## config.mk

```make
export PLATFORM = ihp-sg13g2
export DESIGN_NAME = dispatch_buffer
export DESIGN_NICKNAME = d
export VERILOG_FILES = /design/src/rtl/dispatch_buffer.sv
export SDC_FILE = /design/constraint.sdc
export NUM_CORES = 1
export LEC_CHECK = 0
export ABC_AREA = 1
export BUFFER_PORTS_ARGS = -buffer_cell sg13g2_buf_2
export CORE_UTILIZATION = 35
export DETAILED_ROUTE_END_ITERATION = 7
export GPL_TIMING_DRIVEN = 1
export PLACE_DENSITY_LB_ADDON = 0.08
export SYNTH_ARGS = -nofsm -noshare
export SYNTH_HDL_FRONTEND = slang
export SYNTH_SLANG_ARGS = --single-unit
```

## constraint.sdc

```tcl
create_clock -name clk -period 2.7 [get_ports clk]
set_clock_uncertainty 0.05 [all_clocks]
set_input_delay 0.135 -clock clk [delete_from_list [all_inputs] [get_ports clk]]
set_output_delay 0.135 -clock clk [all_outputs]
set_load 0.02 [all_outputs]
```

## src/rtl/dispatch_buffer.sv

```systemverilog
// Dispatch stage: holds one renamed bundle, routes the oldest in-order prefix to the
// issue queues under per-queue credits, and owns the ROB tail pointer.
package dispatch_buffer_pkg;
  typedef struct packed {
    logic        is_valid;
    logic [31:0] pc;
    logic [4:0]  rd;
    logic        has_rd;
    logic        is_branch;
    logic        is_jump;
    logic        is_load;
    logic        is_store;
    logic        is_muldiv;
    logic [5:0]  prd;
  } renamed_inst_t;

  typedef struct packed {
    logic        is_valid;
    logic        is_ready;
    logic        has_exception;
    logic [3:0]  exc_cause;
    logic [31:0] pc;
    logic [4:0]  rd;
    logic        has_rd;
    logic        is_branch;
    logic        is_jump;
    logic        is_store;
  } rob_entry_t;
endpackage

module dispatch_buffer
  import dispatch_buffer_pkg::*;
#(
  parameter int DISPATCH_WIDTH = 2,
  parameter int ROB_DEPTH      = 32,
  parameter int ROB_IDX_W      = $clog2(ROB_DEPTH),
  parameter int CREDIT_W       = $clog2(DISPATCH_WIDTH + 1)
) (
  input  logic                                         clk,
  input  logic                                         rst,
  input  logic                                         flush,
  input  logic [ROB_IDX_W-1:0]                         flush_rob_tail,
  input  logic                                         in_valid,
  output logic                                         in_rdy,
  input  renamed_inst_t [DISPATCH_WIDTH-1:0]           in_insts,
  input  logic [CREDIT_W-1:0]                          alu_rs_credit,
  input  logic [CREDIT_W-1:0]                          mdu_rs_credit,
  input  logic [CREDIT_W-1:0]                          lsq_credit,
  input  logic [CREDIT_W-1:0]                          rob_credit,
  output logic [DISPATCH_WIDTH-1:0]                    alu_rs_we,
  output logic [DISPATCH_WIDTH-1:0]                    mdu_rs_we,
  output logic [DISPATCH_WIDTH-1:0]                    lsq_we,
  output renamed_inst_t [DISPATCH_WIDTH-1:0]           alu_rs_entries,
  output renamed_inst_t [DISPATCH_WIDTH-1:0]           mdu_rs_entries,
  output renamed_inst_t [DISPATCH_WIDTH-1:0]           lsq_entries,
  output logic [DISPATCH_WIDTH-1:0]                    rob_we,
  output rob_entry_t [DISPATCH_WIDTH-1:0]              rob_entries,
  output logic [DISPATCH_WIDTH-1:0][ROB_IDX_W-1:0]     disp_rob_tag,
  output logic [31:0]                                  stall_cycles
);
  localparam int W = DISPATCH_WIDTH;

  renamed_inst_t [W-1:0] slot_q, slot_d;
  logic [W-1:0]          vld_q, vld_d;
  logic [ROB_IDX_W-1:0]  tail_q, tail_d;
  logic [31:0]           stall_q, stall_d;

  logic [W-1:0] disp, is_alu, is_mdu, is_lsq;
  logic         all_disp;
  int           n_disp, n_valid;

  // Dispatch chain: a slot goes only if every older slot went and its class/ROB credit holds.
  always_comb begin
    int  c_alu, c_mdu, c_lsq;
    logic chain, ok;
    disp     = '0;
    is_alu   = '0;
    is_mdu   = '0;
    is_lsq   = '0;
    all_disp = 1'b1;
    n_disp   = 0;
    n_valid  = 0;
    c_alu    = 0;
    c_mdu    = 0;
    c_lsq    = 0;
    chain    = !rst && !flush;
    for (int k = 0; k < W; k++) begin
      is_lsq[k] = slot_q[k].is_load | slot_q[k].is_store;
      is_mdu[k] = !is_lsq[k] && slot_q[k].is_muldiv;
      is_alu[k] = !is_lsq[k] && !slot_q[k].is_muldiv;
      if (vld_q[k]) begin
        n_valid++;
        if (is_lsq[k]) c_lsq++;
        if (is_mdu[k]) c_mdu++;
        if (is_alu[k]) c_alu++;
      end
      ok = vld_q[k] && chain && ((k + 1) <= int'(rob_credit)) &&
           (!is_lsq[k] || c_lsq <= int'(lsq_credit)) &&
           (!is_mdu[k] || c_mdu <= int'(mdu_rs_credit)) &&
           (!is_alu[k] || c_alu <= int'(alu_rs_credit));
      disp[k] = ok;
      chain   = ok;
      if (ok) n_disp++;
      if (vld_q[k] && !ok) all_disp = 1'b0;
    end
  end

  assign in_rdy = !rst && !flush && all_disp;

  always_comb begin
    for (int k = 0; k < W; k++) begin
      alu_rs_we[k]    = disp[k] & is_alu[k];
      mdu_rs_we[k]    = disp[k] & is_mdu[k];
      lsq_we[k]       = disp[k] & is_lsq[k];
      rob_we[k]       = disp[k];
      disp_rob_tag[k] = tail_q + ROB_IDX_W'(k);
      rob_entries[k]           = '0;
      rob_entries[k].is_valid  = 1'b1;
      rob_entries[k].pc        = slot_q[k].pc;
      rob_entries[k].rd        = slot_q[k].rd;
      rob_entries[k].has_rd    = slot_q[k].has_rd;
      rob_entries[k].is_branch = slot_q[k].is_branch;
      rob_entries[k].is_jump   = slot_q[k].is_jump;
      rob_entries[k].is_store  = slot_q[k].is_store;
    end
  end

  assign alu_rs_entries = slot_q;
  assign mdu_rs_entries = slot_q;
  assign lsq_entries    = slot_q;
  assign stall_cycles   = stall_q;

  always_comb begin
    slot_d  = slot_q;
    vld_d   = '0;
    tail_d  = tail_q + ROB_IDX_W'(n_disp);
    stall_d = stall_q;
    if (vld_q != '0 && n_disp < n_valid && stall_q != 32'hFFFF_FFFF)
      stall_d = stall_q + 32'd1;
    // Leftover slots slide down so the buffer stays compacted at slot 0.
    for (int j = 0; j < W; j++) begin
      if (j + n_disp < W) begin
        slot_d[j] = slot_q[j + n_disp];
        vld_d[j]  = vld_q[j + n_disp];
      end
    end
    if (in_valid && in_rdy) begin
      slot_d = in_insts;
      for (int k = 0; k < W; k++) vld_d[k] = in_insts[k].is_valid;
    end
    if (flush) begin
      vld_d  = '0;
      tail_d = flush_rob_tail;
    end
  end

  always_ff @(posedge clk) begin
    if (rst) begin
      slot_q  <= '0;
      vld_q   <= '0;
      tail_q  <= '0;
      stall_q <= '0;
    end else begin
      slot_q  <= slot_d;
      vld_q   <= vld_d;
      tail_q  <= tail_d;
      stall_q <= stall_d;
    end
  end
endmodule
```

==> flow_summary_export.csv <==
group,metric,value,unit
status,outcome,"finished with violations",
status,violations,"fanout limit",
route,finalWirelength,46900,um
power,power,0.00615,W
hold_path,hold_path_class,"input pin to flip-flop",
power,pwr-share-seq,47.7,%
global_routing,grt_max_degree,17,
cells_and_area,nets,1836,
power,p_sw,0.00121,W
setup_path,crit_path_end_kind,"flip-flop",
power,power_density,277,nW/um2
cts,cts_tree,"built",
cts,h-tree-depth,5,
floorplanning,die_h,239,um
sta,holdWs,31.1,ps
route,via_per_inst,4.80,
cells_and_area,fin_cells,1728,
route,route.antenna.remaining_nets,0,
cts,clk_latency,370,ps
power,p_int,0.00493,W
cells_and_area,fillers,2420,
cells_and_area,num_antenna_cells,0,
floorplanning,tap_cells,0,
yosys,synth_top_area_cell,"dfrbpq_1",
power,switching_share,19.7,%
place,dp.cells,1541,
power,power.leakage,1300,nW
place,place.gp.congestion,0.626,
setup_path,worstPathMaxFanout,8,
cts,clock-root-buffer,"buf_8",
cts,cts_buffer_depth,3,
setup_path,crit_required,2900,ps
yosys,syn_avg_cell_area,13.1,um2
floorplanning,coreArea,40700,um2
sta,layout_min_cycle_time,2520,ps
place,place_area,18600,um2
global_routing,grt-ovfl-total,0,
cts,cts_made_buffers,49,
route,drc,0,
route,routedWlPerCell,27.1,um
floorplanning,dieArea,56900,um2
yosys,synthCells,1103,
global_routing,first_global_vias,8691,
setup_path,cp_data_arrival_time,2720,ps
power,clock_power_share,41.5,%
yosys,yosysTopAreaCellShare,47.0,%
yosys,synth_area_leaders,"dfrbpq_1 47%, buf_1 17%, a21oi_1 12%",
sta,drv_fanout,1,
sta,fin_crit_sh,93.2,%
yosys,synth-seq-cells,139,
sta,hold_viol_final,0,
global_routing,grt_pass1_wl,67500,um
yosys,synth.distinct_cells,26,
cells_and_area,design_area,22200,um2
sta,setup_tns,0,ps
sta,setup_viol,0,
floorplanning,fp.dieW,239,um
sta,fmax,398,MHz
setup_path,crit_type,"flip-flop to flip-flop",
cells_and_area,area_delta_synth_final,52.9,%
floorplanning,start_util,35.6,%
yosys,synthFlopType,"dfrbpq_1",
global_routing,antenna_found_initial,0,
run,drv_cap,0,
floorplanning,pin_count,564,
cells_and_area,drive_gt1_share,36.3,%
cts,path_clk_slew,30,ps
yosys,ys_seq_area_share,47.0,%
place,portBuffers,549,
cts,clock_sinks,139,
setup_path,critPathLaunchType,"flip-flop",
place,hpwl,38200,um
sta,rsz0062_at_grt,"yes",
sta,final_max_slew_viol_count,0,
sta,tightestPinTransition,292,ps
sta,max_slew_margin,88.4,%
route,drt_pass1_iterations,4,
global_routing,track_usage,10.5,%
route,via_count,8290,
yosys,syn_area,14500,um2
floorplanning,fp-row-count,53,
power,combPwrFrac,10.8,%
route,drtIter0Drc,324,
power,ir_drop,4.19,mV
yosys,yosysWarnings,1,
==> flip-flops by register name, indices dropped and copies added (netlist names) <==
| signal | cells |
|---|---|
| alu_rs_entries | 100 |
| stall_cycles | 32 |
| tail_q | 5 |
| vld_q | 2 |
==> worst max-delay path: stages, from the launching register on <==
cell	delay, ps
dfrbpq_1	210
nand2_2	80
nor3_2	110
nand4_1	180
nor3_2	130
nand4_1	200
nor3_2	140
nand4_1	200
nor3_2	150
nand3_1	180
nor3_2	170
nand2_2	150
buf_8	130
buf_2	110
nand3_1	60
nand2b_1	60
nor2b_1	70
==> cell families after synthesis <==
group                  synth area share (%)
AO/OA/AOI/OAI                          15.5
XOR/XNOR                               1.30
buffers and inverters                  21.2
flip-flops                             47.0
other                                 0.100
AND/OR/NAND/NOR                        15.0
==> Yosys cell counts, types with 2 or more instances <==
| cell type | instances |
|---|---|
| nor2_2 | 3 |
| o21ai_1 | 62 |
| nand2b_1 | 5 |
| nor2_1 | 46 |
| dfrbpq_1 | 139 |
| nor4_1 | 4 |
| inv_1 | 89 |
| nor3_1 | 6 |
| nand3_1 | 24 |
| nand4_1 | 7 |
| buf_4 | 3 |
| buf_1 | 342 |
| nor2b_1 | 14 |
| xor2_1 | 5 |
| xnor2_1 | 8 |
| buf_8 | 2 |
| nor3_2 | 8 |
| nand2_1 | 140 |
| nand2_2 | 3 |
| a21oi_1 | 185 |
| nand3b_1 | 3 |
==> power groups by stage <==
stage | clock (W) | sequential, W | combinational, W
finish | 0.00255 | 0.00293 | 0.000665
global route | 0.00268 | 0.00294 | 0.000712
CTS | 0.00258 | 0.00293 | 0.000663
detailed placement | 0 | 0.00295 | 0.000558
global placement | 0 | 0.00295 | 0.000559
floorplan | 0 | 0.00296 | 0.000306
==> stage by stage <==
step                      worst slack, ps  util [%]
after detailed placement             79.4      45.8
after CTS                            73.6      54.1
after global routing                -40.2      54.5
final                                 185      54.5
after floorplan                      92.7         -
after global placement               96.6      45.8
==> final timing paths <==
path,from,endpoint,slack [ps],cells after the start
hold reg to reg,stall_cycles[7],stall_cycles[7],260,2
hold / removal,in_insts[49],alu_rs_entries[49],30,4
setup / recovery,stall_cycles[0],stall_cycles[14],180,16
setup reg to reg,stall_cycles[0],stall_cycles[14],180,16
==> metal layers <==
metal / GRT usage [%] / up-vias / wire (um)
Metal1: - / 4440 / -
Metal2: 25.6 / 3761 / 25100
Metal3: 17.1 / 87 / 21300
Metal4: 0 / 2 / 490
Metal5: 0 / - / 14
==> final cells by class <==
class	count	area (um2)	area share (%)
clock buffer	49	1500	6.79
clock inverter	11	59.9	0.270
inverter	89	484	2.19
multi-input combinational	525	4610	20.8
sequential	139	6810	30.7
tie	153	1110	5.01
timing repair buffer	762	7580	34.2
==> cell usage in the layout (no fill, tap or decap) <==
cell type	count
dlygate4sd3_1	109
o21ai_1	62
nand3b_1	3
buf_16	16
a21oi_1	185
buf_1	92
xnor2_1	8
tielo	12
dfrbpq_1	139
nand2_2	5
nor2_1	46
nor2b_1	14
buf_4	2
xor2_1	5
nor3_2	8
nand2_1	138
tiehi	141
nor2b_2	1
nor4_1	4
nand4_1	7
nand3_1	24
inv_1	100
buf_8	35
nor2_2	3
buf_2	557
and4_1	1
nand2b_1	5
nor3_1	6
==> timing repair <==
action                                  CTS  global route
endpoints found under the hold margin   106             0
setup buffers                             0            19
gates resized for setup                   0            12
hold buffers                            109             0
endpoints found under the setup margin    0            57
Note: power is estimated with default switching activity, not from simulation.
